This design was run with modified .lib files in place of the original ASAP7 PDK's. Gate delays, capacitances and power were changed (see the excerpt below), so these are not the results of the original ASAP7. The PDK's .lef, .gds and wire RC files are unchanged.

**config.mk**
```make
export PLATFORM = asap7
export DESIGN_NAME = wb_arbiter
export DESIGN_NICKNAME = d
export VERILOG_FILES = /design/src/rtl/wb_arb_pkg.sv /design/src/rtl/wb_watchdog.sv /design/src/rtl/wb_arbiter.sv
export SDC_FILE = /design/constraint.sdc
export NUM_CORES = 1
export LEC_CHECK = 0
export ABC_AREA = 1
export ABC_CLOCK_PERIOD_IN_PS = 230
export BUFFER_PORTS_ARGS = -buffer_cell BUFx2_ASAP7_75t_R
export CAP_MARGIN = 10
export CELL_PAD_IN_SITES_DETAIL_PLACEMENT = 1
export CELL_PAD_IN_SITES_GLOBAL_PLACEMENT = 1
export CORE_MARGIN = 1.5
export CORE_UTILIZATION = 26
export CORNER = TC
export DETAILED_ROUTE_END_ITERATION = 10
export GPL_ROUTABILITY_DRIVEN = 0
export GPL_TIMING_DRIVEN = 0
export PLACE_DENSITY = 0.92
export SLEW_MARGIN = 20
export SYNTH_ARGS = -nofsm -noshare
export SYNTH_HDL_FRONTEND = slang
export SYNTH_SLANG_ARGS = --single-unit
export TC_NLDM_LIB_FILES = /design/modified/asap7sc7p5t_AO_RVT_TT_nldm_211120.lib /design/modified/asap7sc7p5t_INVBUF_RVT_TT_nldm_220122.lib /design/modified/asap7sc7p5t_OA_RVT_TT_nldm_211120.lib /design/modified/asap7sc7p5t_SIMPLE_RVT_TT_nldm_211120.lib /design/modified/asap7sc7p5t_SEQ_RVT_TT_nldm_220123.lib
```
**constraint.sdc**
```tcl
# times in ps, capacitances in fF
create_clock -name clk -period 230 [get_ports clk]
set_input_delay 23 -clock clk [delete_from_list [all_inputs] [get_ports clk]]
set_output_delay 23 -clock clk [all_outputs]
set_load 5 [all_outputs]
```
**src/rtl/wb_arb_pkg.sv**
```systemverilog
// Shared encodings for the two-master bus arbiter.
// Latency: n/a (types and constants only).
// Backpressure: n/a.
package wb_arb_pkg;

    typedef enum logic {
        IDLE = 1'b0,
        BUSY = 1'b1
    } state_t;

    localparam logic [1:0] GNT_NONE = 2'b00;
    localparam logic [1:0] GNT_M0   = 2'b01;
    localparam logic [1:0] GNT_M1   = 2'b10;

    localparam logic [31:0] ERR_DATA_DEF = 32'hDEADBEEF;

endpackage

```
**src/rtl/wb_watchdog.sv**
```systemverilog
// Per-transfer watchdog: counts BUSY cycles and flags the last allowed one.
// Latency: expired is combinational from the registered count.
// Backpressure: none; the counter saturates instead of wrapping.
module wb_watchdog #(
    parameter int              TO_W    = 16,
    parameter logic [TO_W-1:0] TIMEOUT = 16'd1000
) (
    input  logic clk,
    input  logic rst,
    input  logic clr,
    input  logic run,
    output logic expired
);

    localparam logic [TO_W-1:0] LIMIT = TIMEOUT - 1'b1;

    logic [TO_W-1:0] cnt;

    // Count cycles while a transfer is outstanding; clear between transfers.
    always_ff @(posedge clk) begin
        if (rst || clr) begin
            cnt <= '0;
        end else if (run && (cnt != '1)) begin
            cnt <= cnt + 1'b1;
        end
    end

    assign expired = (cnt == LIMIT);

endmodule

```
**src/rtl/wb_arbiter.sv**
```systemverilog
// Two-master round-robin bus arbiter with a slave watchdog and sticky error.
// Latency: request to s_STB is 1 cycle; ACK is passed through combinationally.
// Backpressure: a master holds STB until ACK; a silent slave is cut off after TIMEOUT cycles.
module wb_arbiter
    import wb_arb_pkg::*;
#(
    parameter int              TO_W     = 16,
    parameter logic [TO_W-1:0] TIMEOUT  = 16'd1000,
    parameter logic [31:0]     ERR_DATA = ERR_DATA_DEF
) (
    input  logic        clk,
    input  logic        rst,
    input  logic        m0_STB,
    input  logic        m0_WE,
    input  logic [31:0] m0_ADDR,
    input  logic [31:0] m0_DAT_I,
    output logic        m0_ACK,
    output logic [31:0] m0_DAT_O,
    input  logic        m1_STB,
    input  logic        m1_WE,
    input  logic [31:0] m1_ADDR,
    input  logic [31:0] m1_DAT_I,
    output logic        m1_ACK,
    output logic [31:0] m1_DAT_O,
    output logic        s_STB,
    output logic        s_WE,
    output logic [31:0] s_ADDR,
    output logic [31:0] s_DAT_O,
    input  logic        s_ACK,
    input  logic [31:0] s_DAT_I,
    input  logic        err_clr,
    output logic [1:0]  grant,
    output logic        err,
    output logic        err_master
);

    state_t      state, state_nx;
    logic [1:0]  grant_nx;
    logic        last, last_nx;
    logic        err_nx, err_master_nx;
    logic [1:0]  winner;
    logic        busy, g_sel, g_stb, g_we;
    logic [31:0] g_addr, g_dat;
    logic        expired, done, tmo, ack;
    logic [31:0] rdat;

    // last holds the index of the previous winner, so a tie goes to the other master.
    assign winner = (m0_STB && m1_STB) ? (last ? GNT_M0 : GNT_M1)
                  : (m0_STB ? GNT_M0 : GNT_M1);

    assign busy   = (state == BUSY);
    assign g_sel  = grant[1];
    assign g_stb  = g_sel ? m1_STB   : m0_STB;
    assign g_we   = g_sel ? m1_WE    : m0_WE;
    assign g_addr = g_sel ? m1_ADDR  : m0_ADDR;
    assign g_dat  = g_sel ? m1_DAT_I : m0_DAT_I;

    assign done = busy && g_stb && s_ACK;
    assign tmo  = busy && g_stb && !s_ACK && expired;
    assign ack  = done || tmo;
    assign rdat = done ? s_DAT_I : (tmo ? ERR_DATA : 32'h0);

    wb_watchdog #(
        .TO_W    (TO_W),
        .TIMEOUT (TIMEOUT)
    ) u_watchdog (
        .clk     (clk),
        .rst     (rst),
        .clr     (!busy),
        .run     (busy),
        .expired (expired)
    );

    // Arbitration state, round-robin history and sticky error registers.
    always_ff @(posedge clk) begin
        if (rst) begin
            state      <= IDLE;
            grant      <= GNT_NONE;
            last       <= 1'b1;
            err        <= 1'b0;
            err_master <= 1'b0;
        end else begin
            state      <= state_nx;
            grant      <= grant_nx;
            last       <= last_nx;
            err        <= err_nx;
            err_master <= err_master_nx;
        end
    end

    // Next-state: grant on any request, release on ACK, abort or timeout.
    always_comb begin
        state_nx      = state;
        grant_nx      = grant;
        last_nx       = last;
        err_nx        = err_clr ? 1'b0 : err;
        err_master_nx = err_master;
        case (state)
            IDLE: begin
                if (m0_STB || m1_STB) begin
                    state_nx = BUSY;
                    grant_nx = winner;
                    last_nx  = (winner == GNT_M1);
                end
            end
            BUSY: begin
                if (!g_stb || s_ACK) begin
                    state_nx = IDLE;
                    grant_nx = GNT_NONE;
                end else if (expired) begin
                    // A new timeout overrides a simultaneous err_clr.
                    state_nx      = IDLE;
                    grant_nx      = GNT_NONE;
                    err_nx        = 1'b1;
                    err_master_nx = g_sel;
                end
            end
            default: begin
                state_nx = IDLE;
                grant_nx = GNT_NONE;
            end
        endcase
    end

    // Slave-side forwarding and ACK/data return to the owner only.
    always_comb begin
        s_STB    = busy && g_stb;
        s_WE     = busy && g_we;
        s_ADDR   = busy ? g_addr : 32'h0;
        s_DAT_O  = busy ? g_dat  : 32'h0;
        m0_ACK   = ack && (grant == GNT_M0);
        m1_ACK   = ack && (grant == GNT_M1);
        m0_DAT_O = (grant == GNT_M0) ? rdat : 32'h0;
        m1_DAT_O = (grant == GNT_M1) ? rdat : 32'h0;
    end

endmodule

```
**asap7_excerpts/config.mk**
```make
# Some lines of asap7/config.mk
# A value set with ?= is a default, which the design's own settings replace.
export DONT_USE_CELLS          = *x1p*_ASAP7* *xp*_ASAP7*
export DONT_USE_CELLS          += SDF* ICG*
export IO_PLACER_H             ?= M4
export IO_PLACER_V             ?= M5
export MIN_ROUTING_LAYER       ?= M2
export MIN_CLK_ROUTING_LAYER   ?= M4
export MAX_ROUTING_LAYER       ?= M7
```
**asap7_excerpts/tech.lef**
```lef
# Some lines of asap7/lef/asap7_tech_1x_201209.lef
LAYER M1
  TYPE ROUTING ;
  DIRECTION VERTICAL ;
  PITCH 0.036 ;
  WIDTH 0.018 ;
END M1
LAYER M2
  TYPE ROUTING ;
  DIRECTION HORIZONTAL ;
  WIDTH 0.018 ;
  PITCH 0.045 0.036 ;
END M2
LAYER M3
  TYPE ROUTING ;
  DIRECTION VERTICAL ;
  PITCH 0.036 ;
  WIDTH 0.018 ;
END M3
LAYER M4
  TYPE ROUTING ;
  DIRECTION HORIZONTAL ;
  PITCH 0.048 ;
  WIDTH 0.024 ;
END M4
LAYER M5
  TYPE ROUTING ;
  DIRECTION VERTICAL ;
  PITCH 0.048 ;
  WIDTH 0.024 ;
END M5
LAYER M6
  TYPE ROUTING ;
  DIRECTION HORIZONTAL ;
  PITCH 0.064 ;
  WIDTH 0.032 ;
END M6
LAYER M7
  TYPE ROUTING ;
  DIRECTION VERTICAL ;
  PITCH 0.064 ;
  WIDTH 0.032 ;
  TYPE ROUTING ;
  DIRECTION VERTICAL ;
END M7
# Some lines of asap7/lef/asap7sc7p5t_28_R_1x_220121a.lef
SITE asap7sc7p5t
  CLASS CORE ;
  SIZE 0.054 BY 0.270 ;
END asap7sc7p5t
```
**asap7_excerpts/setRC.tcl**
```tcl
# Some lines of asap7/setRC.tcl
# kohm/um and fF/um, for estimates until the routed wires are extracted.
set_layer_rc -layer M2 -resistance 4.62311E-02 -capacitance 1.84542E-01
set_layer_rc -layer M3 -resistance 3.63251E-02 -capacitance 1.53955E-01
set_layer_rc -layer M4 -resistance 2.03083E-02 -capacitance 1.89434E-01
set_layer_rc -layer M5 -resistance 1.93005E-02 -capacitance 1.71593E-01
set_layer_rc -layer M6 -resistance 1.18619E-02 -capacitance 1.76146E-01
set_layer_rc -layer M7 -resistance 1.25311E-02 -capacitance 1.47030E-01
set_wire_rc -signal -resistance 3.23151E-02 -capacitance 1.73323E-01
set_wire_rc -clock -resistance 5.13971E-02 -capacitance 1.44549E-01
```
**asap7_excerpts/modified/cells.lib**
```liberty
/* Modified .lib (not the original ASAP7 values) */
/* Excerpt of the modified library that the flow read. Cells: for some kinds of gate, the type with
   the most total area after synthesis of the first run. It also covers part of the worst setup path
   after layout of the first run. Some of that path's arcs have their delay table, with only the
   index points near the path's slews and loads. Further tables are examples, with their first few
   index points only. Units and nominal conditions, the same in each file, are given once. Other
   cells, attributes and tables are omitted. */
/* /design/modified/asap7sc7p5t_AO_RVT_TT_nldm_211120.lib (modified) */
library (asap7sc7p5t_AO_RVT_TT_nldm_211120) {
  delay_model : table_lookup;
  capacitive_load_unit (1,ff);
  leakage_power_unit : "1pW";
  time_unit : "1ps";
  voltage_unit : "1V";
  input_threshold_pct_fall : 50;
  input_threshold_pct_rise : 50;
  nom_voltage : 0.7;
  output_threshold_pct_fall : 50;
  output_threshold_pct_rise : 50;
  slew_lower_threshold_pct_fall : 10;
  slew_lower_threshold_pct_rise : 10;
  slew_upper_threshold_pct_fall : 90;
  slew_upper_threshold_pct_rise : 90;
  lu_table_template (delay_template_7x7_x1) {
    variable_1 : input_net_transition;
    variable_2 : total_output_net_capacitance;
  }
  power_lut_template (power_template_7x7_x1) {
    variable_1 : input_transition_time;
    variable_2 : total_output_net_capacitance;
  }
  cell (AOI21x1_ASAP7_75t_R) {
    area : 0.11664;
    leakage_power () {
      value : 209.482;
    }
    pin (Y) {
      direction : output;
      function : "(!A1 * !B) + (!A2 * !B)";
      timing () {
        related_pin : "A2";
        timing_sense : negative_unate;
        timing_type : combinational;
        cell_rise (delay_template_7x7_x1) {
          index_1 ("10, 20, 40");
          index_2 ("0.72, 1.44");
          values ( \
            "13.1359, 16.3722", \
            "15.9514, 19.4018", \
            "19.9743, 24.1324" \
          );
        }
      }
      internal_power () {
        related_pin : "B";
        when : "(!A1 * !A2)";
        rise_power (power_template_7x7_x1) {
          index_1 ("5, 10, 20");
          index_2 ("0.36, 0.72, 1.44");
          values ( \
            "0.187706, 0.190627, 0.194191", \
            "0.183455, 0.187088, 0.190374", \
            "0.183261, 0.183216, 0.184356" \
          );
        }
      }
    }
    pin (A1) {
      direction : input;
      capacitance : 1.24602;
      rise_capacitance : 1.23069;
      fall_capacitance : 1.24602;
    }
    pin (A2) {
      direction : input;
      capacitance : 1.07888;
      rise_capacitance : 1.07888;
      fall_capacitance : 1.07796;
    }
    pin (B) {
      direction : input;
      capacitance : 1.27049;
      rise_capacitance : 1.27049;
      fall_capacitance : 1.26829;
    }
  }
}
/* /design/modified/asap7sc7p5t_INVBUF_RVT_TT_nldm_220122.lib (modified) */
library (asap7sc7p5t_INVBUF_RVT_TT_nldm_211120) {
  lu_table_template (delay_template_7x7_x1) {
    variable_1 : input_net_transition;
    variable_2 : total_output_net_capacitance;
  }
  cell (BUFx2_ASAP7_75t_R) {
    area : 0.0729;
    leakage_power () {
      value : 162.347;
    }
    pin (Y) {
      direction : output;
      function : "A";
    }
    pin (A) {
      direction : input;
      capacitance : 0.486194;
      rise_capacitance : 0.486194;
      fall_capacitance : 0.486149;
    }
  }
  cell (BUFx3_ASAP7_75t_R) {
    area : 0.08748;
    pin (Y) {
      direction : output;
      function : "A";
      timing () {
        related_pin : "A";
        timing_sense : positive_unate;
        timing_type : combinational;
        cell_fall (delay_template_7x7_x1) {
          index_1 ("40, 80");
          index_2 ("1.44, 2.88");
          values ( \
            "29.9223, 32.3911", \
            "39.0101, 41.6661" \
          );
        }
      }
    }
    pin (A) {
      direction : input;
      capacitance : 0.572927;
      rise_capacitance : 0.572927;
      fall_capacitance : 0.572905;
    }
  }
  cell (INVx1_ASAP7_75t_R) {
    area : 0.04374;
    leakage_power () {
      value : 87.9931;
    }
    pin (Y) {
      direction : output;
      function : "!A";
      timing () {
        related_pin : "A";
        timing_sense : negative_unate;
        timing_type : combinational;
        cell_rise (delay_template_7x7_x1) {
          index_1 ("5, 10");
          index_2 ("0.72, 1.44, 2.88");
          values ( \
            "8.08137, 11.5143, 18.2233", \
            "10.1783, 13.5906, 20.2561" \
          );
        }
      }
    }
    pin (A) {
      direction : input;
      capacitance : 0.502142;
      rise_capacitance : 0.502142;
      fall_capacitance : 0.501914;
    }
  }
}
/* /design/modified/asap7sc7p5t_OA_RVT_TT_nldm_211120.lib (modified) */
library (asap7sc7p5t_OA_RVT_TT_nldm_211120) {
  lu_table_template (delay_template_7x7_x1) {
    variable_1 : input_net_transition;
    variable_2 : total_output_net_capacitance;
  }
  power_lut_template (power_template_7x7_x1) {
    variable_1 : input_transition_time;
    variable_2 : total_output_net_capacitance;
  }
  cell (OA21x2_ASAP7_75t_R) {
    area : 0.10206;
    leakage_power () {
      value : 348.531;
    }
    pin (Y) {
      direction : output;
      function : "(A1 * B) + (A2 * B)";
      timing () {
        related_pin : "A1";
        timing_sense : positive_unate;
        timing_type : combinational;
        cell_rise (delay_template_7x7_x1) {
          index_1 ("5, 10, 20");
          index_2 ("1.44, 2.88, 5.76");
          values ( \
            "27.135, 31.8794, 40.114", \
            "29.0916, 33.8327, 42.0571", \
            "33.3501, 38.0193, 46.2581" \
          );
        }
      }
      internal_power () {
        related_pin : "B";
        when : "(!A1 * A2)";
        rise_power (power_template_7x7_x1) {
          index_1 ("5, 10");
          index_2 ("1.44, 2.88");
          values ( \
            "0.0995466, 0.104357", \
            "0.0974243, 0.10209" \
          );
        }
      }
    }
    pin (A1) {
      direction : input;
      capacitance : 0.4382;
      rise_capacitance : 0.432245;
      fall_capacitance : 0.4382;
    }
    pin (A2) {
      direction : input;
      capacitance : 0.462064;
      rise_capacitance : 0.4613;
      fall_capacitance : 0.462064;
    }
    pin (B) {
      direction : input;
      capacitance : 0.452397;
      rise_capacitance : 0.452397;
      fall_capacitance : 0.446438;
    }
  }
}
/* /design/modified/asap7sc7p5t_SIMPLE_RVT_TT_nldm_211120.lib (modified) */
library (asap7sc7p5t_SIMPLE_RVT_TT_nldm_211120) {
  lu_table_template (delay_template_7x7_x1) {
    variable_1 : input_net_transition;
    variable_2 : total_output_net_capacitance;
  }
  cell (AND3x1_ASAP7_75t_R) {
    area : 0.08748;
    leakage_power () {
      value : 122.927;
    }
    pin (Y) {
      direction : output;
      function : "(A * B * C)";
    }
    pin (A) {
      direction : input;
      capacitance : 0.542575;
      rise_capacitance : 0.541974;
      fall_capacitance : 0.542575;
    }
    pin (B) {
      direction : input;
      capacitance : 0.508774;
      rise_capacitance : 0.508774;
      fall_capacitance : 0.497813;
    }
    pin (C) {
      direction : input;
      capacitance : 0.508107;
      rise_capacitance : 0.508107;
      fall_capacitance : 0.496135;
    }
  }
  cell (AND3x4_ASAP7_75t_R) {
    area : 0.20412;
    pin (Y) {
      direction : output;
      function : "(A * B * C)";
      timing () {
        related_pin : "C";
        timing_sense : positive_unate;
        timing_type : combinational;
        cell_rise (delay_template_7x7_x1) {
          index_1 ("5, 10, 20, 40");
          index_2 ("2.88, 5.76");
          values ( \
            "20.1461, 23.1879", \
            "21.0223, 24.0704", \
            "22.4729, 25.51", \
            "24.8763, 27.9364" \
          );
        }
      }
    }
    pin (A) {
      direction : input;
      capacitance : 0.915318;
      rise_capacitance : 0.914015;
      fall_capacitance : 0.915318;
    }
    pin (B) {
      direction : input;
      capacitance : 0.876616;
      rise_capacitance : 0.876616;
      fall_capacitance : 0.843062;
    }
    pin (C) {
      direction : input;
      capacitance : 0.906008;
      rise_capacitance : 0.906008;
      fall_capacitance : 0.87148;
    }
  }
  cell (NAND2x1_ASAP7_75t_R) {
    area : 0.08748;
    leakage_power () {
      value : 142.327;
    }
    pin (Y) {
      direction : output;
      function : "(!A) + (!B)";
    }
    pin (A) {
      direction : input;
      capacitance : 0.782245;
      rise_capacitance : 0.782245;
      fall_capacitance : 0.753637;
    }
    pin (B) {
      direction : input;
      capacitance : 0.782361;
      rise_capacitance : 0.781186;
      fall_capacitance : 0.782361;
    }
  }
  cell (NAND3x2_ASAP7_75t_R) {
    area : 0.2916;
    pin (Y) {
      direction : output;
      function : "(!A) + (!B) + (!C)";
      timing () {
        related_pin : "A";
        timing_sense : negative_unate;
        timing_type : combinational;
        cell_fall (delay_template_7x7_x1) {
          index_1 ("5, 10, 20, 40");
          index_2 ("2.88, 5.76");
          values ( \
            "9.01857, 12.9529", \
            "10.4286, 14.372", \
            "13.0718, 17.4091", \
            "16.4887, 22.2664" \
          );
        }
      }
    }
    pin (A) {
      direction : input;
      capacitance : 2.08863;
      rise_capacitance : 2.08216;
      fall_capacitance : 2.08863;
    }
    pin (B) {
      direction : input;
      capacitance : 2.04165;
      rise_capacitance : 2.04165;
      fall_capacitance : 1.96122;
    }
    pin (C) {
      direction : input;
      capacitance : 1.88389;
      rise_capacitance : 1.88389;
      fall_capacitance : 1.7915;
    }
  }
  cell (NOR2x1_ASAP7_75t_R) {
    area : 0.08748;
    leakage_power () {
      value : 125.556;
    }
    pin (Y) {
      direction : output;
      function : "(!A * !B)";
      timing () {
        related_pin : "A";
        timing_sense : negative_unate;
        timing_type : combinational;
        cell_rise (delay_template_7x7_x1) {
          index_1 ("5, 10, 20");
          index_2 ("0.72, 1.44, 2.88");
          values ( \
            "8.35653, 10.8827, 15.8593", \
            "9.71036, 12.2565, 17.2589", \
            "11.8598, 14.693, 19.7223" \
          );
        }
      }
    }
    pin (A) {
      direction : input;
      capacitance : 0.981333;
      rise_capacitance : 0.944468;
      fall_capacitance : 0.981333;
    }
    pin (B) {
      direction : input;
      capacitance : 0.996836;
      rise_capacitance : 0.996836;
      fall_capacitance : 0.994416;
    }
  }
  cell (OR3x1_ASAP7_75t_R) {
    area : 0.08748;
    leakage_power () {
      value : 190.658;
    }
    pin (Y) {
      direction : output;
      function : "(A) + (B) + (C)";
      timing () {
        related_pin : "A";
        timing_sense : positive_unate;
        timing_type : combinational;
        cell_rise (delay_template_7x7_x1) {
          index_1 ("5, 10, 20");
          index_2 ("0.72, 1.44, 2.88");
          values ( \
            "12.1073, 14.8921, 20.1844", \
            "13.6322, 16.4118, 21.7124", \
            "16.2484, 19.0347, 24.3412" \
          );
        }
      }
    }
    pin (A) {
      direction : input;
      capacitance : 0.467292;
      rise_capacitance : 0.467292;
      fall_capacitance : 0.465635;
    }
    pin (B) {
      direction : input;
      capacitance : 0.436919;
      rise_capacitance : 0.427977;
      fall_capacitance : 0.436919;
    }
    pin (C) {
      direction : input;
      capacitance : 0.437145;
      rise_capacitance : 0.427369;
      fall_capacitance : 0.437145;
    }
  }
  cell (XOR2x2_ASAP7_75t_R) {
    area : 0.16038;
    leakage_power () {
      value : 406.801;
    }
    pin (Y) {
      direction : output;
      function : "(A * !B) + (!A * B)";
      timing () {
        related_pin : "A";
        timing_sense : positive_unate;
        timing_type : combinational;
        when : "!B";
        cell_rise (delay_template_7x7_x1) {
          index_1 ("5, 10");
          index_2 ("1.44, 2.88");
          values ( \
            "27.9968, 32.7449", \
            "29.4629, 34.2077" \
          );
        }
      }
    }
    pin (A) {
      direction : input;
      capacitance : 0.755086;
      rise_capacitance : 0.688101;
      fall_capacitance : 0.755086;
    }
    pin (B) {
      direction : input;
      capacitance : 0.797065;
      rise_capacitance : 0.797065;
      fall_capacitance : 0.790756;
    }
  }
}
/* /design/modified/asap7sc7p5t_SEQ_RVT_TT_nldm_220123.lib (modified) */
library (asap7sc7p5t_SEQ_RVT_TT_nldm_220123) {
  lu_table_template (delay_template_7x7) {
    variable_1 : input_net_transition;
    variable_2 : total_output_net_capacitance;
  }
  power_lut_template (passive_power_template_7x1) {
    variable_1 : input_transition_time;
  }
  cell (DFFHQNx1_ASAP7_75t_R) {
    area : 0.2916;
    leakage_power () {
      value : 222.845;
    }
    pin (QN) {
      direction : output;
      function : "IQN";
      timing () {
        related_pin : "CLK";
        timing_sense : non_unate;
        timing_type : rising_edge;
        cell_fall (delay_template_7x7) {
          index_1 ("10, 20, 40");
          index_2 ("1.44, 2.88, 5.76");
          values ( \
            "57.6032, 66.7514, 80.4208", \
            "61.2033, 70.3497, 84.0225", \
            "67.3958, 76.5403, 90.2154" \
          );
        }
      }
    }
    pin (CLK) {
      direction : input;
      capacitance : 0.450999;
      rise_capacitance : 0.450744;
      fall_capacitance : 0.450999;
      internal_power () {
        when : "(!D * !QN)";
        fall_power (passive_power_template_7x1) {
          index_1 ("5, 10, 20");
          values ( \
            "0.556622, 0.553293, 0.547571" \
          );
        }
      }
    }
    pin (D) {
      direction : input;
      capacitance : 0.530881;
      rise_capacitance : 0.530881;
      fall_capacitance : 0.527921;
    }
    ff (IQN,IQNN) {
      clocked_on : "CLK";
      next_state : "!D";
    }
  }
}
```
The following results are with the modified .lib, not the original.
Cells and area after synthesis of the first run, for the excerpt's cell types --
Cells by type:
- OA21x2 | count 132, total area 13.472 um^2
- AOI21x1 | count 56, total area 6.532 um^2
- DFFHQNx1 | count 22, total area 6.415 um^2
- NAND2x1 | count 45, total area 3.937 um^2
- AND3x1 | count 33, total area 2.887 um^2
- NOR2x1 | count 26, total area 2.274 um^2
- BUFx2 | count 27, total area 1.968 um^2
- INVx1 | count 28, total area 1.225 um^2
- BUFx3 | count 6, total area 0.525 um^2
- AND3x4 | count 2, total area 0.408 um^2
- OR3x1 | count 4, total area 0.350 um^2
- NAND3x2 | count 1, total area 0.292 um^2
- XOR2x2 | count 1, total area 0.160 um^2
- types not in the excerpt (15) | count 56, total area 6.576 um^2
- all cells | count 439, total area 47.020 um^2

Cell delays on the worst setup path of the routed design of the first run --
With extracted wires. A load is pins plus wire; the timer also models wire resistance, so a delay can differ from the table's value at that load.
Start of the path: path kind register to output, launch clock arrival 55.3 ps
Arc by arc:
- DFFHQNx1 | arc CLK -> QN, edge in and out rise -> fall, wire delay to the input 0.0 ps, slew at the input 24.9 ps, load 3.41 fF, arc delay 74.2 ps
- BUFx3 | arc A -> Y, edge in and out fall -> fall, wire delay to the input 0.3 ps, slew at the input 43.2 ps, load 1.60 fF, arc delay 30.9 ps
- NAND2x2 | arc A -> Y, edge in and out fall -> rise, wire delay to the input 0.2 ps, slew at the input 10.2 ps, load 2.32 fF, arc delay 13.3 ps
- AND3x4 | arc C -> Y, edge in and out rise -> rise, wire delay to the input 0.2 ps, slew at the input 17.1 ps, load 3.09 fF, arc delay 22.1 ps
- NAND3x2 | arc A -> Y, edge in and out rise -> fall, wire delay to the input 0.4 ps, slew at the input 11.1 ps, load 4.88 fF, arc delay 13.2 ps
- BUFx12f | arc A -> Y, edge in and out fall -> fall, wire delay to the input 0.7 ps, slew at the input 21.5 ps, load 15.14 fF, arc delay 26.3 ps
- BUFx12f | arc A -> Y, edge in and out fall -> fall, wire delay to the input 2.7 ps, slew at the input 18.5 ps, load 7.16 fF, arc delay 22.4 ps
- AOI21x1 | arc A2 -> Y, edge in and out fall -> rise, wire delay to the input 1.8 ps, slew at the input 12.1 ps, load 0.72 fF, arc delay 13.7 ps
- BUFx3 | arc A -> Y, edge in and out rise -> rise, wire delay to the input 0.1 ps, slew at the input 19.8 ps, load 5.46 fF, arc delay 27.7 ps
End of the path: data arrival time 306.3 ps, required time 207.0 ps, path slack -99.3 ps

The following results are with the modified .lib, not the original.
==> results of run 1 <==
==> state kept, by name, summed over array words and instances (netlist names) <==
name and flops:
busy 1, u_watchdog.cnt 16, err 1, last 1
err_master 1, grant 2
==> stage by stage <==
| stage | util, % | cell area (um2) |
|---|---|---|
| after floorplan | - | 47.5 |
| after global placement | 40.8 | 72.3 |
| after detailed placement | 40.8 | 72.3 |
| after CTS | 48.7 | 86.3 |
| after global routing | 49.7 | 88.0 |
| final | 49.7 | 88.0 |
==> final timing paths <==
check	start	to	slack, ps	depth (start not counted)
min reg2reg	err_master	err_master	64	2
min	err_clr	err	6	4
max	grant[1]	m1_DAT_O[0]	-99	8
max reg2reg	u_watchdog.cnt[2]	u_watchdog.cnt[13]	-26	9
==> what timing repair did <==
item                                    CTS  global route
hold buffers                              2             0
endpoints found under the setup margin  148           150
setup buffers                            23            19
pin swaps                                20            23
hold endpoints to repair                  5             0
gates resized for setup                 382            39
cloned                                   12             2
==> worst min-delay path, stage by stage <==
cell and delay [ps]:
BUFx2 14, BUFx2 16, OR2x2 16, AOI21x1 10
==> cell type report <==
| cell class | count | area, um2 | area share [%] |
|---|---|---|---|
| Clock buffer | 4 | 0.423 | 0.481 |
| Timing Repair Buffer | 355 | 34.6 | 39.3 |
| Inverter | 32 | 1.68 | 1.91 |
| Sequential cell | 22 | 6.42 | 7.29 |
| Multi-Input combinational cell | 345 | 36.1 | 41.0 |
| Tap cell | 98 | 2.86 | 3.25 |
| Buffer | 37 | 5.98 | 6.79 |
==> logic make-up (layout without fill, tap and decap cells) <==
logic type	Yosys count	count (layout)	share of synthesized area, %
simple gates	147	147	29.7
buf+inv	72	428	11.6
compound gates	197	197	44.7
flops	22	22	13.6
xor+xnor	1	1	0.341
==> layer usage <==
| metal | global-route usage, % | vias up | part of all wire (%) |
|---|---|---|---|
| M1 | - | 2213 | - |
| M4 | 3.30 | 197 | 12 |
| M7 | 0 | - | 0 |
| M5 | 5.58 | 0 | 11 |
| M2 | 18.8 | 2911 | 31 |
| M6 | 0 | 0 | 0 |
| M3 | 19.7 | 456 | 46 |
==> layout by cell type (no fill, tap or decap), types with 6 or more instances in the layout <==
| cell | count |
|---|---|
| AND2x2 | 16 |
| AND3x1 | 30 |
| AOI21x1 | 56 |
| BUFx12f | 16 |
| BUFx2 | 181 |
| BUFx3 | 88 |
| BUFx4f | 6 |
| BUFx6f | 102 |
| DFFHQNx1 | 22 |
| INVx1 | 22 |
| INVx2 | 6 |
| NAND2x1 | 41 |
| NOR2x1 | 24 |
| OA21x2 | 132 |
| OAI21x1 | 8 |
==> where the power goes <==
group / switching, uW / internal, uW
clock: 35.1 / 20.6
combinational: 166 / 136
sequential: 2.07 / 112
==> metrics.csv, run 1 <==
stage,metric,value,unit
outcome,status,"complete, but fails checks",
outcome,violations,setup timing,
critical_path,crit_path_start_kind,register,
synthesis,netlist_top_cells_count,"132 x OA21x2, 56 x AOI21x1, 45 x NAND2x1",
die,initial_core_util,26.5,%
synthesis,syn_nets,607,
finish,layout.cells.non_filler,893,
detailed_routing,wire_per_inst,2.63,um
sta,tightest_slew,92.8,ps
synthesis,avgSynthCellArea,0.107,um2
sta,final-hold-violation-count,0,
clocking,clk_latency,57,ps
job,cap_violations,0,
synthesis,yosysTopAreaCell,OA21x2,
clocking,cts_max_level,1,
sta,drv_slew,0,
place,port_buffers,302,
place,dp_cells,839,
synthesis,ys_seq_elements,22,
critical_path,max_stage_delay,74,ps
detailed_routing,drtIter0Drc,56,
clocking,cts-root-buf,BUFx4,
die,die_w,16.4,um
die,die_h,16.4,um
sta,rsz0062_at_grt,true,
critical_path,cp_max_fo,8,
place,place_ws,-61.6,ps
die,io_pins,304,
detailed_routing,drtAntennaViolNets,0,
synthesis,syn-cell-area,47.0,um2
detailed_routing,viasPerCell,6.47,
power_and_ir_drop,power,472,uW
sta,timing.fmax,3040,MHz
finish,fill_cells,1278,
synthesis,synth_top_flop_cell,DFFHQNx1,
finish,antenna_cells,0,
finish,final_layout_size_suffix_gt1_share,72.2,%
sta,clock_skew,3.15,ps
detailed_routing,routed_wl,2350,um
detailed_routing,drcViolationCount,0,
sta,setup_viol,150,
synthesis,synth_area_leaders,"OA21x2 29%, AOI21x1 14%, DFFHQNx1 14%, NAND2x1 8.4%, AND3x1 6.1%",
finish,syn_to_final_growth,87.1,%
power_and_ir_drop,p_leak,0.153,uW
global_route,grt_pass1_vias,5829,
synthesis,yosys_warnings,1,
die,core,177,um2
critical_path,path_cells,"BUFx3, NAND2x2, AND3x4, NAND3x2, BUFx12f, BUFx12f, AOI21x1, BUFx3",
synthesis,synth_top_area_share,28.7,%
clocking,clkSinkCount,22,
critical_path,critPathTopFamily,buffers and inverters,
die,rows,49,
critical_path,end_kind,output pin,
critical_path,cp_slowest_cell,DFFHQNx1,
detailed_routing,dr_wl_m4,273,um
synthesis,ys_types,28,
detailed_routing,m2Wirelength,737,um
clocking,cts_tree,done,
clocking,cts_buffer_depth,2,
global_route,grt_usage,9.71,%
finish,fin_nets,964,
detailed_routing,firstDrtPassIters,3,
detailed_routing,route.vias.total,5777,
clocking,cts_made_buffers,3,
worst_hold_path,min_path_type,in -> reg,
sta,fin_ws,-99.3,ps
place,hpwlAfterDp,1790,um
sta,post-route-period-util,143,%
global_route,grt_pass1_wl,3290,um
global_route,grt_overflow,0,
detailed_routing,m3_length,1080,um
synthesis,ys_seq_area_share,13.6,%
critical_path,crit_type,reg -> out,
die,dieArea,271,um2
sta,period_needed,329,ps
sta,setup_tns,-11892,ps
synthesis,async_flop_share,0,%
power_and_ir_drop,p_per_area,5370,mW/mm2
sta,slew_headroom,71.0,%
power_and_ir_drop,ir_drop,1.59,mV
sta,holdWs,5.85,ps
critical_path,cp.arrival,306,ps
global_route,grt_max_degree,13,
clocking,cts.reportedPaths.clkPinSlew,26,ps
synthesis,synth_most_common_cell,OA21x2,
critical_path,path_buf_inv,4,
synthesis,synth_cells,439,
critical_path,cp.required,207,ps
Note: power is estimated with default switching activity, not from simulation.
==> run 2, diff against run 1 <==
- TNS_END_PERCENT: default -> 10
The following results are with the modified .lib, not the original.
==> run 2 against run 1 <==
The flow still finishes with violations (setup timing). Sequential share of layout area grew 0.46 points. Critical path type unchanged. Cell count fell by 3.6%. Utilization fell by 3.0 points. Global-route usage fell by 0.57 points. Highest routed layer unchanged. Clock-buffer cell count fell by 1. Critical path depth unchanged. Via count shrank 0.62%. Setup slack worse by 16 ps.
==> metrics.csv, run 2 (synthesis gave the netlist of run 1 again) <==
stage,metric,value,unit,change
die,dieArea,271,um2,unchanged
power_and_ir_drop,intPower,237,uW,-12%
die,initial_core_util,26.5,%,unchanged
clocking,clk_latency,56,ps,about the same
clocking,cts_made_buffers,3,,unchanged
detailed_routing,wire_per_inst,2.71,um,+2.9%
finish,layout.cells.non_filler,861,,-3.6%
outcome,status,"complete, but fails checks",,
clocking,clkSinkCount,22,,unchanged
critical_path,end_kind,output pin,,
global_route,grt_overflow,0,,unchanged
detailed_routing,drtAntennaViolNets,0,,unchanged
sta,setup_viol,144,,-4.0%
power_and_ir_drop,switching_share,45.0,%,+2.0 points
finish,seqCellArea,6.42,um2,unchanged
finish,fin_nets,933,,-3.2%
clocking,cts.reportedPaths.clkPinSlew,24,ps,-2 ps
finish,multi_input_area,37.1,um2,+3.0%
global_route,grt_pass1_wl,3110,um,-5.6%
finish,top_register,u_watchdog.cnt,,
finish,reg_top3,"u_watchdog.cnt: 16 flops, grant: 2 flops",,
global_route,grt_usage,9.14,%,-0.57 points
finish,fill_cells,1275,,-0.23%
clocking,cts_tree,done,,
sta,period_needed,345,ps,+15.5 ps
sta,timing.fmax,2900,MHz,-4.5%
finish,syn_to_final_growth,75.9,%,
sta,tightest_slew,89.9,ps,-2.90 ps
place,placed_area,71.9,um2,-0.60%
place,dp_cells,839,,unchanged
critical_path,cp_max_fo,5,,-3
sta,post-route-period-util,150,%,+6.8 points
detailed_routing,routed_wl,2330,um,-0.81%
critical_path,cp.arrival,322,ps,+16 ps
sta,clock_skew,2.90,ps,-0.252 ps
worst_hold_path,hold_depth,4,,unchanged
job,cap_violations,0,,unchanged
die,core,177,um2,unchanged
global_route,grt_pass1_vias,5505,,-5.6%
power_and_ir_drop,combPwrFrac,62.5,%,-1.6 points
detailed_routing,drtIter0Drc,56,,unchanged
sta,setup_tns,-12628,ps,-736 ps
finish,antenna_cells,0,,unchanged
detailed_routing,firstDrtPassIters,4,,+1
detailed_routing,viasPerCell,6.67,,+3.1%
finish,final_layout_size_suffix_gt1_share,73.7,%,+1.5 points
finish,final_core_util,46.7,%,-3.0 points
sta,final-hold-violation-count,0,,unchanged
finish,final_common_cell,BUFx2,,
die,rows,49,,unchanged
power_and_ir_drop,seqPwrFrac,26.5,%,+2.3 points
detailed_routing,drcViolationCount,0,,unchanged
place,port_buffers,302,,unchanged
die,io_pins,304,,unchanged
outcome,violations,setup timing,,
power_and_ir_drop,p_per_area,5220,mW/mm2,-2.8%
finish,final_cell_mix,"210 x BUFx2, 132 x OA21x2, 63 x BUFx3",,
finish,postLayoutCellArea,82.7,um2,-6.0%
critical_path,crit_type,reg -> out,,
clocking,cts-root-buf,BUFx4,,
critical_path,crit_path_start_kind,register,,
detailed_routing,route.vias.total,5741,,-0.62%
power_and_ir_drop,ir_drop,1.23,mV,-23%
critical_path,r2r_cells,9,,unchanged
sta,drv_slew,0,,unchanged
sta,fin_ws,-115,ps,-15.5 ps
clocking,cts_buffer_depth,2,,unchanged
place,hpwlAfterDp,1790,um,-0.31%
sta,rsz0062_at_grt,true,,
worst_hold_path,min_path_type,in -> reg,,
critical_path,cp.required,207,ps,about the same
global_route,grt_max_degree,12,,-1
sta,slew_headroom,71.9,%,+0.91 points
clocking,cts_max_level,1,,unchanged
power_and_ir_drop,clkPwrFrac,11.0,%,-0.8 points
power_and_ir_drop,p_leak,0.138,uW,-9.6%
die,die_h,16.4,um,unchanged
finish,largest_register_ff_count,16,,unchanged
die,die_w,16.4,um,unchanged
power_and_ir_drop,switching_power,194,uW,-4.3%
==> run 2: cell count changes in the layout (fill, tap and decap cells not counted), sizes merged <==
cell / change
BUF: -32
==> run 2: final cells by class <==
type,count,area share (%)
buffer,40,7.21
clock buffer,3,0.370
inverter,32,2.10
multi-input combinational,345,44.9
sequential,22,7.76
tap,98,3.45
timing repair buffer,321,34.2
==> run 2: power groups by stage <==
stage	combinational, uW	sequential, uW	clock [uW]
2_1_floorplan	153	119	0
3_3_place_gp	230	119	0
3_5_place_dp	231	119	0
4_1_cts	251	114	49.1
5_1_grt	281	115	52.5
6_report	270	114	47.6
==> run 2: what timing repair did <==
action                                  4_1_cts  5_1_grt
resized for setup                           183      114
cloned                                        2        3
endpoints found under the setup margin      150      151
hold buffers                                  2        0
setup buffers                                 4        8
pin swaps                                    14       14
endpoints found under the hold margin         5        0
==> run 2: final timing paths <==
path                           from                 to  slack (ps)
hold / removal              err_clr                err           8
setup reg to reg  u_watchdog.cnt[4]  u_watchdog.cnt[1]         -11
setup / recovery           grant[1]        m1_DAT_O[9]        -115
hold reg to reg          err_master         err_master          63
==> run 2: critical path: stages (launching register included) <==
cell and delay, ps:
DFFHQNx1 78, INVx3 23, AOI21x1 21, BUFx3 24, AND3x4 22, BUFx12f 23
NAND2x1 22, AOI21x1 19, BUFx3 29
==> run 2: per-stage QoR <==
step	total power [uW]	hold slack (ps)	setup WS (ps)
finish	432	7.52	-115
global placement	348	52.9	-62.1
detailed placement	350	52.6	-64.7
CTS	414	7.23	-107
global route	448	7.21	-128
floorplan	272	36.4	-22.8
==> run 2: per-layer routing <==
metal / global-route usage (%) / wire, um / part of all wire, %
M3: 17.7 / 1080 / 46
M5: 5.20 / 221 / 9.5
M6: 0 / 0 / 0
M4: 3.40 / 256 / 11
M2: 18.5 / 773 / 33
M7: 0 / 0 / 0
==> run 3, diff against run 2 <==
- HOLD_SLACK_MARGIN: default -> 10.0
The following results are with the modified .lib, not the original.
==> run 3 against run 2 <==
Critical path depth stayed put. Power is 0.26% higher. Combinational power about the same. Clock-buffer cell count is the same. Clock skew increased by 0.083 ps. Critical path type unchanged. The run still ends with setup timing unresolved. Utilization grew 0.12 points. Cell count grew 0.23%. Die area unchanged. Cell area grew 0.25%.
==> metrics.csv, run 3 (synthesis gave the netlist of run 1 again) <==
stage,metric,value,unit,change
sta,setup_tns,-12694,ps,-66.5 ps
sta,fin_ws,-113,ps,+1.39 ps
critical_path,crit_type,reg -> out,,
die,dieArea,271,um2,unchanged
sta,final-hold-violation-count,0,,unchanged
global_route,grt_max_degree,12,,unchanged
critical_path,crit_path_start_kind,register,,
global_route,grt_pass1_vias,5516,,+0.20%
worst_hold_path,min_path_type,in -> reg,,
global_route,grt_usage,9.13,%,about the same
critical_path,cp.arrival,320,ps,about the same
detailed_routing,firstDrtPassIters,4,,unchanged
sta,tightest_slew,90.2,ps,+0.315 ps
die,io_pins,304,,unchanged
power_and_ir_drop,ir_drop,1.27,mV,+3.2%
die,die_w,16.4,um,unchanged
sta,slew_headroom,71.8,%,-0.098 points
clocking,cts_made_buffers,3,,unchanged
sta,post-route-period-util,149,%,-0.60 points
detailed_routing,drtIter0Drc,44,,-21%
finish,final_common_cell,BUFx2,,
power_and_ir_drop,p_per_area,5220,mW/mm2,about the same
global_route,grt_overflow,0,,unchanged
place,hpwlAfterDp,1790,um,unchanged
clocking,cts_buffer_depth,2,,unchanged
finish,fin_nets,935,,+0.21%
sta,period_needed,343,ps,-1.39 ps
detailed_routing,drtAntennaViolNets,0,,unchanged
clocking,cts.reportedPaths.clkPinSlew,25,ps,about the same
finish,fill_cells,1269,,-0.47%
power_and_ir_drop,p_leak,0.138,uW,+0.20%
global_route,grt_pass1_wl,3110,um,about the same
finish,top_register,u_watchdog.cnt,,
sta,setup_viol,146,,+1.4%
job,cap_violations,0,,unchanged
die,die_h,16.4,um,unchanged
finish,antenna_cells,0,,unchanged
critical_path,cp.required,207,ps,about the same
detailed_routing,drcViolationCount,0,,unchanged
sta,drv_slew,0,,unchanged
detailed_routing,routed_wl,2350,um,+0.82%
clocking,clk_latency,56,ps,about the same
finish,final_cell_mix,"212 x BUFx2, 132 x OA21x2, 63 x BUFx3",,
sta,timing.fmax,2910,MHz,+0.40%
clocking,cts_tree,done,,
detailed_routing,route.vias.total,5759,,+0.31%
sta,rsz0062_at_grt,true,,
power_and_ir_drop,power,433,uW,+0.26%
clocking,clkSinkCount,22,,unchanged
detailed_routing,wire_per_inst,2.72,um,+0.58%
die,initial_core_util,26.5,%,unchanged
place,place_ws,-64.7,ps,unchanged
critical_path,end_kind,output pin,,
die,core,177,um2,unchanged
die,rows,49,,unchanged
outcome,violations,setup timing,,
clocking,cts_max_level,1,,unchanged
place,port_buffers,302,,unchanged
critical_path,cp_max_fo,5,,unchanged
outcome,status,"complete, but fails checks",,
sta,clock_skew,2.98,ps,+0.0833 ps
finish,reg_top3,"u_watchdog.cnt: 16 flops, grant: 2 flops",,
finish,largest_register_ff_count,16,,unchanged
clocking,cts-root-buf,BUFx4,,
finish,final_layout_size_suffix_gt1_share,73.9,%,+0.20 points
detailed_routing,viasPerCell,6.67,,about the same
finish,syn_to_final_growth,76.3,%,
## run 3: cell types whose count changed in the layout (fill, tap and decap cells not counted)
cell     delta
NAND2x2     +1
BUFx2       +2
NAND2x1     -1
## run 3: repair_timing
| action | in CTS | in global routing |
|---|---|---|
| endpoints found under the setup margin | 150 | 151 |
| endpoints found under the hold margin | 6 | 1 |
| resized for setup | 183 | 115 |
| setup buffers | 4 | 8 |
| pin swaps | 14 | 14 |
| cloned | 2 | 3 |
| hold buffers | 3 | 1 |
## run 3: area by class of cell
| class | instances | area (um2) | area share (%) |
|---|---|---|---|
| Sequential cell | 22 | 6.42 | 7.74 |
| Timing Repair Buffer | 323 | 28.5 | 34.3 |
| Multi-Input combinational cell | 345 | 37.2 | 44.8 |
| Clock buffer | 3 | 0.306 | 0.369 |
| Inverter | 32 | 1.74 | 2.09 |
| Tap cell | 98 | 2.86 | 3.45 |
| Buffer | 40 | 5.96 | 7.19 |
## run 3: path summary, 6_finish.rpt
check | from | end | slack (ps) | depth (start not counted)
setup reg to reg | u_watchdog.cnt[4] | u_watchdog.cnt[1] | -12 | 9
setup / recovery | grant[1] | m0_DAT_O[5] | -113 | 8
hold reg to reg | err_master | err_master | 63 | 2
hold / removal | m0_STB | grant[0] | 13 | 5
## run 3: power by group
group / switching [uW] / internal, uW / leakage [uW]
Clock: 32.4 / 15.5 / 0.000426
Sequential: 2.37 / 112 / 0.00470
Combinational: 160 / 110 / 0.133
Total: 195 / 237 / 0.138
## run 3: worst max-delay path, cell delays in order, from the launching register on
cell,delay [ps]
DFFHQNx1,79
INVx3,21
AOI21x1,22
BUFx3,24
AND3x4,25
BUFx6f,26
NAND2x2,14
AOI21x1,19
BUFx3,30
## run 3: metrics by stage
step	instance area, um2	hold slack (ps)	cells	util (%)
2_1_floorplan	47.0	36.4	439	-
5_1_grt	82.9	12.2	863	46.8
6_report	82.9	13.3	863	46.8
4_1_cts	77.0	10.5	851	43.5
3_5_place_dp	71.9	52.6	839	40.6
3_3_place_gp	71.9	52.9	839	40.6
## run 3: per-layer routing
metal,GRT usage (%),wire (um),up-vias
M1,-,-,2154
M2,18.4,770,2958
M3,17.7,1080,451
M4,3.40,262,196
M5,5.25,233,0
M6,0,0,0
M7,0,0,-
